## src/rtl/serial_subtractor_if.sv

```systemverilog
// Operand/result bundle for serial_subtractor: request side (start, a, b, bi)
// and response side (busy, done, diff, bo).
interface serial_subtractor_if #(
  parameter int unsigned WIDTH = 8
);
  logic             start;
  logic [WIDTH-1:0] a;
  logic [WIDTH-1:0] b;
  logic             bi;
  logic             busy;
  logic             done;
  logic [WIDTH-1:0] diff;
  logic             bo;

  modport master (
    output start, a, b, bi,
    input  busy, done, diff, bo
  );

  modport slave (
    input  start, a, b, bi,
    output busy, done, diff, bo
  );
endinterface

```

## src/rtl/serial_subtractor.sv

```systemverilog
// Bit-serial subtractor: computes a - b - bi one bit per clock, LSB first,
// over WIDTH cycles, then presents diff/bo with a one-cycle done pulse.
module serial_subtractor #(
  parameter int unsigned WIDTH = 8
) (
  input  logic           clk,
  input  logic           rst_n,
  serial_subtractor_if.slave sub
);

  localparam int unsigned CW = $clog2(WIDTH);
  localparam logic [CW-1:0] LAST = CW'(WIDTH - 1);

  typedef enum logic [1:0] {IDLE, RUN, DONE} state_e;

  state_e           state_q, state_d;
  logic [WIDTH-1:0] a_q, a_d;
  logic [WIDTH-1:0] b_q, b_d;
  logic [CW-1:0]    cnt_q, cnt_d;
  logic             br_q, br_d;
  logic             busy_q, busy_d;
  logic             done_q, done_d;
  logic [WIDTH-1:0] diff_q, diff_d;
  logic             bo_q, bo_d;

  logic bit_d;
  logic br_nxt;

  always_comb begin
    state_d = state_q;
    a_d     = a_q;
    b_d     = b_q;
    cnt_d   = cnt_q;
    br_d    = br_q;
    busy_d  = busy_q;
    done_d  = done_q;
    diff_d  = diff_q;
    bo_d    = bo_q;

    bit_d  = a_q[0] ^ b_q[0] ^ br_q;
    br_nxt = (~a_q[0] & b_q[0]) | (~(a_q[0] ^ b_q[0]) & br_q);

    case (state_q)
      RUN: begin
        // Minuend register doubles as the result register: operand bits
        // leave at the LSB while difference bits enter at the MSB.
        a_d  = {bit_d, a_q[WIDTH-1:1]};
        b_d  = {1'b0, b_q[WIDTH-1:1]};
        br_d = br_nxt;
        if (cnt_q == LAST) begin
          state_d = DONE;
          busy_d  = 1'b0;
          done_d  = 1'b1;
          diff_d  = {bit_d, a_q[WIDTH-1:1]};
          bo_d    = br_nxt;
        end else begin
          cnt_d = cnt_q + 1'b1;
        end
      end
      default: begin
        state_d = IDLE;
        done_d  = 1'b0;
        if (sub.start) begin
          state_d = RUN;
          a_d     = sub.a;
          b_d     = sub.b;
          br_d    = sub.bi;
          cnt_d   = '0;
          busy_d  = 1'b1;
        end
      end
    endcase
  end

  always_ff @(posedge clk or negedge rst_n) begin
    if (!rst_n) begin
      state_q <= IDLE;
      a_q     <= '0;
      b_q     <= '0;
      cnt_q   <= '0;
      br_q    <= 1'b0;
      busy_q  <= 1'b0;
      done_q  <= 1'b0;
      diff_q  <= '0;
      bo_q    <= 1'b0;
    end else begin
      state_q <= state_d;
      a_q     <= a_d;
      b_q     <= b_d;
      cnt_q   <= cnt_d;
      br_q    <= br_d;
      busy_q  <= busy_d;
      done_q  <= done_d;
      diff_q  <= diff_d;
      bo_q    <= bo_d;
    end
  end

  assign sub.busy = busy_q;
  assign sub.done = done_q;
  assign sub.diff = diff_q;
  assign sub.bo   = bo_q;

endmodule
```

## src/flat_wrapper.sv

```systemverilog
// flat-port wrapper written by rule: the top's interface ports become plain ports
module serial_subtractor_flat 
#(
  parameter int unsigned WIDTH = 8
)
  (clk, rst_n, sub_start, sub_a, sub_b, sub_bi, sub_busy, sub_done, sub_diff, sub_bo);
  serial_subtractor_if #(.WIDTH(WIDTH)) sub_i ();
  input  logic clk;
  input  logic rst_n;
  input wire logic [$bits(sub_i.start)-1:0] sub_start;
  input wire logic [$bits(sub_i.a)-1:0] sub_a;
  input wire logic [$bits(sub_i.b)-1:0] sub_b;
  input wire logic [$bits(sub_i.bi)-1:0] sub_bi;
  output wire logic [$bits(sub_i.busy)-1:0] sub_busy;
  output wire logic [$bits(sub_i.done)-1:0] sub_done;
  output wire logic [$bits(sub_i.diff)-1:0] sub_diff;
  output wire logic [$bits(sub_i.bo)-1:0] sub_bo;
  assign sub_i.start = sub_start;
  assign sub_i.a = sub_a;
  assign sub_i.b = sub_b;
  assign sub_i.bi = sub_bi;
  assign sub_busy = sub_i.busy;
  assign sub_done = sub_i.done;
  assign sub_diff = sub_i.diff;
  assign sub_bo = sub_i.bo;
  serial_subtractor #(.WIDTH(WIDTH)) u_core (.clk(clk), .rst_n(rst_n), .sub(sub_i));
endmodule
```

## config.mk

```make
export PLATFORM = ihp-sg13g2
export DESIGN_NAME = serial_subtractor_flat
export DESIGN_NICKNAME = d
export VERILOG_FILES = /design/src/rtl/serial_subtractor_if.sv /design/src/rtl/serial_subtractor.sv /design/src/flat_wrapper.sv
export SDC_FILE = /design/constraint.sdc
export NUM_CORES = 1
export LEC_CHECK = 0
export ABC_AREA = 1
export CAP_MARGIN = 40
export CORE_MARGIN = 20
export CORE_UTILIZATION = 55
export CTS_BUF_LIST = sg13g2_buf_16
export DETAILED_ROUTE_END_ITERATION = 10
export DONT_BUFFER_PORTS = 1
export PLACE_DENSITY = 0.74
export SLEW_MARGIN = 5
export SYNTH_ARGS = -nofsm -noshare
export SYNTH_HDL_FRONTEND = slang
export SYNTH_SLANG_ARGS = --single-unit
```

## constraint.sdc

```tcl
create_clock -name clk -period 0.8 [get_ports clk]
set_input_delay 0.08 -clock clk [delete_from_list [all_inputs] [get_ports clk]]
set_output_delay 0.08 -clock clk [all_outputs]
set_load 0.01 [all_outputs]
```

Yosys cells after proc, flatten, opt, wreduce, memory -nomap -nowiden
Cells that the tools add are included.
{"block": "totals", "output_inout_bits": 11, "latch_bits": 0, "n_memories": 0, "reg_bits": 33, "word_cells": 42, "inputBits": 20, "mem_bits_ro": 0, "mem_bits_rw": 0}
{"block": "classes", "multipliers": 0, "reduce_logical": 4, "muxes": 17, "addsub": 1, "shift": 0, "n_bitwise": 7, "eq_ne": 4, "div_mod_pow": 0, "order_cmp": 0}
{"operator": "8-bit two-way mux", "n": 4}
{"operator": "3-bit two-way mux", "n": 3}
{"operator": "1-bit two-way mux", "n": 8}
{"operator": "2-bit AND reduction", "n": 3}
{"operator": "2-bit two-way mux", "n": 2}
{"operator": "3-bit by 1-bit adder with 3-bit output, second input constant", "n": 1}
{"operator": "3-bit equality test, second input constant", "n": 1}
{"operator": "1-bit AND", "n": 2}
{"operator": "2-bit by 1-bit equality test with 1-bit output, second input constant", "n": 1}
{"operator": "2-bit by 1-bit inequality test with 1-bit output, second input constant", "n": 1}
{"operator": "2-bit inequality test, second input constant", "n": 1}
{"operator": "1-bit NOT", "n": 2}
{"operator": "2-bit nonzero test", "n": 1}
{"operator": "1-bit bitwise XOR", "n": 2}
{"operator": "1-bit OR", "n": 1}

Logic depth before layout (Yosys ltp)
Gate-level depths: netlist of run 1.
{"block": "logic_depth", "ltp_word": 5, "ltp_mapped": 8, "ltp_nobuf": 7}

Worst setup path after synthesis of run 1
Ideal clock, no wire load.
{"block": "synth_timing", "path_kind": "register -> register", "start": "register u_core.state_q[1]", "end": "register u_core.b_q[7]", "required_ps": 671, "path_stages_with_launch": 8, "setup_time_ps": 129, "setup_slack_ps": 34, "arrival_time_ps": 637, "period_less_slack_ps": 766, "path_buffers": 1, "path_cell_list": "dfrbpq_1 -> inv_2 -> nand2_2 -> inv_2 -> nor2_2 -> buf_8 -> nand2_1 -> o21ai_1"}
{"block": "synth_between", "elab_chain_len": 2, "word_cells_on_any_way": 3, "cone_classes": "eq/ne: 1; mux: 1; reduce/logical: 1"}
{"element": "start: declaration", "line_no": "serial_subtractor.sv:16", "source": "state_e state_q, state_d;"}
{"element": "start signal: assignment", "line_no": "serial_subtractor.sv:87", "source": "state_q <= state_d;"}
{"element": "2-bit by 1-bit equality test with 1-bit output *", "line_no": "serial_subtractor.sv:43", "source": "case (state_q)"}
{"element": "8-bit two-way mux / 2-bit nonzero test (equally long branches)"}
{"element": "end signal: assignment", "line_no": "serial_subtractor.sv:79", "source": "b_q <= '0;"}
{"element": "end signal: assignment", "line_no": "serial_subtractor.sv:89", "source": "b_q <= b_d;"}
{"element": "end: declaration", "line_no": "serial_subtractor.sv:18", "source": "logic [WIDTH-1:0] b_q, b_d;"}
Mark *: on every way between the ends. The rest lies on a longest branch, timed or not.
A chain may end at the register's enable or synchronous reset.

Worst setup path in the final report of run 1
{"block": "layout_timing", "start": "register u_core.state_q[1]", "end": "register u_core.diff_q[6] (netlist: u_core.sub.diff[6])"}
{"block": "layout_between", "elab_chain_len": 2}
{"element": "2-bit by 1-bit equality test with 1-bit output", "line_no": "serial_subtractor.sv:43"}
{"element": "2-bit AND reduction (no line)"}
{"element": "end signal: assignment", "line_no": "serial_subtractor.sv:94", "source": "diff_q <= diff_d;"}
{"element": "end: declaration", "line_no": "serial_subtractor.sv:23", "source": "logic [WIDTH-1:0] diff_q, diff_d;"}
No other way between the ends.

==> key figures, run 1 <==
Status
  • Status: finished, violations left
  • Failing checks: setup timing

Timing
  • Skew final: 0.00219 ns
  • Min Hold Slack: 0.0226 ns
  • Setup TNS: -0.0246 ns
  • Final setup violation count: 3
  • Achievable Freq: 1.22 GHz
  • Unrepaired setup endpoints after global routing: true
  • Final worst setup slack: -0.0175 ns
  • Slew @ Worst Pin: 0.154 ns
  • Final hold violation count: 0
  • Period utilization: 102%
  • Slew Viols, Final: 0
  • Worst slew margin: 93.8%
  • Max-fanout violation count: 0
  • Min Tclk post-route: 0.817 ns

Pwr
  • P_leak: 103 nW
  • Pwr/cell area: 2210 mW/mm^2
  • Tot Pwr: 7.18 mW
  • Worst VDD drop: 0.0188 V

Synth
  • Fraction of synthesized area in multiplexers: 0%
  • Total nets after synthesis: 189
  • Compound-Gate Fraction of Synth Area: 4.77%
  • Flops & latches, synth: 32
  • Main combinational cell family by area after synthesis: simple AND/OR/NAND/NOR gates
  • Syn Inst Count: 169
  • Synthesized cell area: 0.00266 mm^2
  • Seq/Total Area, Yosys: 58.9%
  • Xor and xnor area share after synthesis: 0%
  • Simple-Gate Fraction of Synth Area: 28.3%
  • Yosys warns: 1
  • Synth cell types: 15
  • Syn Area/Cell: 15.8 um^2
  • Leading register cell type out of synthesis: dfrbpq_1

Placed design
  • Post-DP HPWL: 3300 um
  • IO buf count: 0
  • Setup WS pre-CTS: -0.00804 ns
  • Routability Congestion: 0.499

Finish
  • Share of layout cells above drive strength 1: 16.1%
  • Area delta synth->final: 21.7%
  • Diodes inserted: 0
  • Final nets: 215

Clock network
  • Clock transition at path regs: 0.02 ns
  • Hold Buf Count CTS: 0
  • Root Driver: buf_16
  • H-tree lvl count: 3
  • Clock Sinks: 32
  • CTS buffer count: 9
  • Worst-Skew Late Latency: 0.16 ns
  • CTS tree: done
  • CTS Buffer Depth: 2

Die
  • Die W: 110 um
  • Die ar.: 0.0120 mm^2
  • Initial core utilization: 60.0%
  • I/O pin cnt: 31
  • # Taps: 0
  • Row cnt: 17
  • Die H: 110 um
  • Core area: 0.00444 mm^2

GRT
  • First-pass GRT wire length: 7220 um
  • Grt ovf: 0
  • Largest net degree at the start of global routing: 33
  • Total GRT Usage: 5.54%
  • Via count of the first global-routing pass: 1172
  • Antenna violations before repair: 0

Route
  • DRC: 0
  • First-pass iteration count of the detailed router: 4
  • Routed vias: 1149
  • DR WL/cell: 24.2 um
  • Post-route ant nets: 0
  • Vias per std cell: 5.95
  • WL Metal2: 2440 um
  • Metal4 WL post-DR: 151 um
  • Initial DRC count: 74
  • Metal3 wire len: 2080 um
  • Final wirelength: 4670 um

Critical path
  • Total stage count of the critical path: 7
  • Worst EP arrival: 0.84 ns
  • Critical Path End: u_core.sub.diff[6]
  • Critical R2R Launch: u_core.state_q[1]
  • Worst reg2reg path depth: 7
  • CP Launch Type: flip-flop
  • Worst path required time: 0.82 ns
  • Slowest cell on crit path: dfrbpq_1
  • Critical path origin: u_core.state_q[1]
  • Worst path cell trace: inv_2, nand2_2, inv_2, nand3_1, buf_4, buf_4, o21ai_1
  • WP buf/inv: 4
  • CP delay by family, top: buffers and inverters
  • Crit Path Category: flip-flop to flip-flop
  • Critical path fanouts, max: 8
  • Reg-to-reg endpoint: u_core.sub.diff[6]
  • R2R Setup Slk: -0.02 ns
  • Critical path's largest stage delay: 0.17 ns
  • CP endpoint kind: flip-flop

Min path
  • Worst min path class: primary input to async pin

Flow run
  • Maxcap violations: 0
==> worst register-to-register path: cells and delay by family, from the launching register on <==
| family | cells | stage delay, ns |
|---|---|---|
| compound gates | 1 | 0.09 |
| flops | 1 | 0.17 |
| buf+inv | 4 | 0.27 |
| simple gates | 2 | 0.14 |
==> Yosys cell counts (2+ instances only) <==
| master | count | area, um^2 |
|---|---|---|
| dfrbpq_1 | 32 | 1570 |
| o21ai_1 | 12 | 109 |
| nand2_2 | 2 | 21.8 |
| inv_2 | 3 | 21.8 |
| inv_1 | 17 | 92.5 |
| nand2b_1 | 2 | 18.1 |
| buf_8 | 3 | 70.8 |
| a21oi_1 | 2 | 18.1 |
| nand3_1 | 19 | 172 |
| nor2_1 | 2 | 14.5 |
| nand2_1 | 71 | 515 |
==> how the worst min path moves through the flow <==
stage,depth (start not counted),from,endpoint
4_1_cts,0,rst_n,u_core.a_q[5]
3_3_place_gp,2,sub_b[7],u_core.b_q[7]
3_5_place_dp,0,rst_n,u_core.a_q[5]
6_report,0,rst_n,u_core.a_q[5]
2_1_floorplan,0,rst_n,u_core.a_q[0]
5_1_grt,0,rst_n,u_core.a_q[5]
==> stage by stage <==
stage                     utilization, %  instances  instance area [um^2]
after floorplan                        -        169                  2660
after global placement              61.2        180                  2720
after detailed placement            61.2        180                  2720
after CTS                           71.2        190                  3160
after global routing                73.0        193                  3240
final                               73.0        193                  3240
==> cell families after synthesis <==
| group | Yosys count |
|---|---|
| AO/OA/AOI/OAI | 14 |
| buffers and inverters | 26 |
| flip-flops | 32 |
| AND/OR/NAND/NOR | 97 |
==> layer usage <==
metal	GRT usage [%]	vias up	part of all wire, %
Metal3	8.69	32	44
Metal1	-	602	-
Metal5	0	-	0.15
Metal4	0.237	2	3.2
Metal2	13.9	513	52
==> sequential cells by signal (all words and copies together), names as in the netlist <==
signal           cells
u_core.br_q          1
u_core.a_q           8
u_core.cnt_q         3
u_core.sub.busy      1
u_core.state_q       2
u_core.b_q           8
u_core.sub.diff      8
u_core.sub.bo        1
==> cell type report <==
class / count / area (um^2)
inverters: 20 / 118
repair buffers: 21 / 256
fillers: 195 / 1200
clock buffers: 9 / 408
flip-flops and latches: 32 / 1570
multi-input cells: 111 / 891
==> power by group <==
part / switching, mW / internal (mW)
Clock: 0.544 / 1.63
Sequential: 0.345 / 3.19
Combinational: 0.799 / 0.673
Total: 1.69 / 5.49
==> layout by cell type (no fill, tap or decap) <==
cell / synthesis / final
nand2_2: 2 / 2
a21oi_2: 0 / 2
buf_1: 1 / 10
nand3_1: 19 / 19
buf_4: 1 / 2
nor2_1: 2 / 2
dfrbpq_1: 32 / 31
nand2_1: 71 / 71
buf_2: 1 / 4
buf_16: 0 / 9
o21ai_1: 12 / 12
nor2_2: 1 / 1
nand2b_1: 2 / 2
inv_2: 3 / 5
buf_8: 3 / 5
inv_1: 17 / 15
dfrbpq_2: 0 / 1
==> repair_timing <==
item / CTS / global route
pin swaps: 1 / 1
setup buffers: 1 / 3
resized for setup: 4 / 7
cloned: 0 / 0
setup endpoints to repair: 3 / 29
No activity file was read; power rests on OpenSTA's default activity.
==> run 2, diff against run 1 <==
--- a/config.mk
+++ b/config.mk
@@ -12,6 +12,7 @@
 export CTS_BUF_LIST = sg13g2_buf_16
 export DETAILED_ROUTE_END_ITERATION = 10
 export DONT_BUFFER_PORTS = 1
+export HOLD_SLACK_MARGIN = 0.15
 export PLACE_DENSITY = 0.74
 export SLEW_MARGIN = 5
 export SYNTH_ARGS = -nofsm -noshare
==> key figures, run 2 (synthesized netlist as in run 1, its figures left out) <==
Status
  • Status: finished, violations left
  • Failing checks: setup timing

Timing
  • Final hold violation count: 0
  • Achievable Freq: 1.22 GHz
  • Slew @ Worst Pin: 0.159 ns
  • Final setup violation count: 3
  • Min Hold Slack: 0.0224 ns
  • Skew final: 0.00332 ns
  • Setup TNS: -0.0320 ns
  • Slew Viols, Final: 0
  • Min Tclk post-route: 0.818 ns
  • Worst slew margin: 93.7%
  • Unrepaired setup endpoints after global routing: true
  • Period utilization: 102%
  • Max-fanout violation count: 0
  • Final worst setup slack: -0.0178 ns

Critical path
  • CP delay by family, top: buffers and inverters
  • Worst reg2reg path depth: 7
  • WP buf/inv: 4
  • Worst path required time: 0.82 ns
  • Crit Path Category: flip-flop to flip-flop
  • Critical path fanouts, max: 8
  • Slowest cell on crit path: dfrbpq_1
  • Reg-to-reg endpoint: u_core.sub.diff[6]
  • Critical path's largest stage delay: 0.17 ns
  • CP endpoint kind: flip-flop
  • Critical R2R Launch: u_core.state_q[1]
  • CP Launch Type: flip-flop
  • Worst EP arrival: 0.84 ns
  • Worst path cell trace: inv_2, nand2_2, inv_2, nand3_1, buf_4, buf_4, o21ai_1
  • R2R Setup Slk: -0.02 ns

Clock network
  • CTS tree: done
  • CTS Buffer Depth: 2
  • H-tree lvl count: 3
  • Hold Buf Count CTS: 17
  • Clock transition at path regs: 0.02 ns
  • Worst-Skew Late Latency: 0.16 ns
  • Clock Sinks: 32
  • CTS buffer count: 9
  • Root Driver: buf_16

Pwr
  • Worst VDD drop: 0.0178 V
  • Sw Share: 23.8%
  • Pwr/cell area: 2050 mW/mm^2
  • Tot Pwr: 7.35 mW
  • Flop pwr share: 48.2%
  • Switching pwr: 1.74 mW
  • Share of power burned in combinational logic: 22.2%
  • P_leak: 88.9 nW
  • Clk network pwr share: 29.7%
  • Internal power: 5.60 mW

Route
  • DRC: 0
  • Initial DRC count: 76
  • DR WL/cell: 23.8 um
  • First-pass iteration count of the detailed router: 4
  • Vias per std cell: 5.66
  • Routed vias: 1199
  • Final wirelength: 5040 um
  • Post-route ant nets: 0

Finish
  • Final nets: 234
  • Share of layout cells above drive strength 1: 16.5%
  • Diodes inserted: 0
  • Most common cell after layout, fill and taps aside: nand2_1
  • Area of the multi-input gates: 898 um^2
  • Storage element area: 0.00157 mm^2
  • Area delta synth->final: 34.3%
  • Final Cell Area: 0.00358 mm^2
  • Most frequent cells in the layout: nand2_1 (69), dfrbpq_1 (31), nand3_1 (19)
  • Layout fillers: 173

GRT
  • GR Util Metal2: 15.3%
  • Total GRT Usage: 5.78%
  • Via count of the first global-routing pass: 1225
  • Antenna violations before repair: 0
  • Grt ovf: 0
  • Metal4 GRT Util: 0.237%
  • GRT busiest layer: Metal2
  • First-pass GRT wire length: 7570 um
  • Largest net degree at the start of global routing: 33
  • Metal3 Resource Use GR: 8.48%

Placed design
  • IO buf count: 0
  • Placement Cell Area: 0.00272 mm^2
  • Post-DP HPWL: 3300 um
  • Routability Congestion: 0.499

Die
  • Core area: 0.00444 mm^2
  • Row cnt: 17
  • Initial core utilization: 60.0%
  • Die H: 110 um
  • Die ar.: 0.0120 mm^2
  • # Taps: 0
  • I/O pin cnt: 31
  • Die W: 110 um

Min path
  • Worst min path class: primary input to async pin

Flow run
  • Maxcap violations: 0
## run 2: per-stage QoR
stage	std cells	util (%)	setup slack (ns)
after detailed placement	180	61.2	-0.00804
final	212	80.6	-0.0178
after floorplan	169	-	0.0338
after global routing	212	80.6	-0.0749
after CTS	207	77.5	-0.00442
after global placement	180	61.2	0.00259
## run 2: worst max-delay path by stage
stage                                 start                 end  depth (start not counted)
after floorplan           u_core.state_q[1]       u_core.b_q[7]                          7
after global placement    u_core.state_q[1]       u_core.a_q[6]                          7
after detailed placement    u_core.cnt_q[1]  u_core.sub.diff[4]                          6
after CTS                 u_core.state_q[1]     u_core.cnt_q[2]                          7
after global routing      u_core.state_q[1]  u_core.sub.diff[6]                          8
final                     u_core.state_q[1]  u_core.sub.diff[6]                          7
## run 2: power by group through the flow
stage               Clock, mW  Sequential, mW  Combinational [mW]
finish                   2.18            3.54                1.63
detailed placement          0            3.55                1.28
floorplan                   0            3.45               0.979
CTS                      2.20            3.55                1.40
global placement            0            3.54                1.21
global route             2.25            3.60                1.83
## run 2: per-layer routing
metal | share of wire [%] | routed length [um]
Metal3 | 43 | 2160
Metal5 | 0 | 0
Metal2 | 55 | 2760
Metal4 | 2.4 | 119
## run 2: final cells by class
type	instances	share of cell area [%]
sequential	32	43.9
inverter	20	3.40
clock buffer	9	11.4
multi-input combinational	111	25.1
timing repair buffer	40	16.2
## run 2: what timing repair did
item	CTS	global route
setup buffers	1	5
pin swaps	1	1
setup endpoints to repair	3	29
gates resized for setup	4	15
endpoints found under the hold margin	49	32
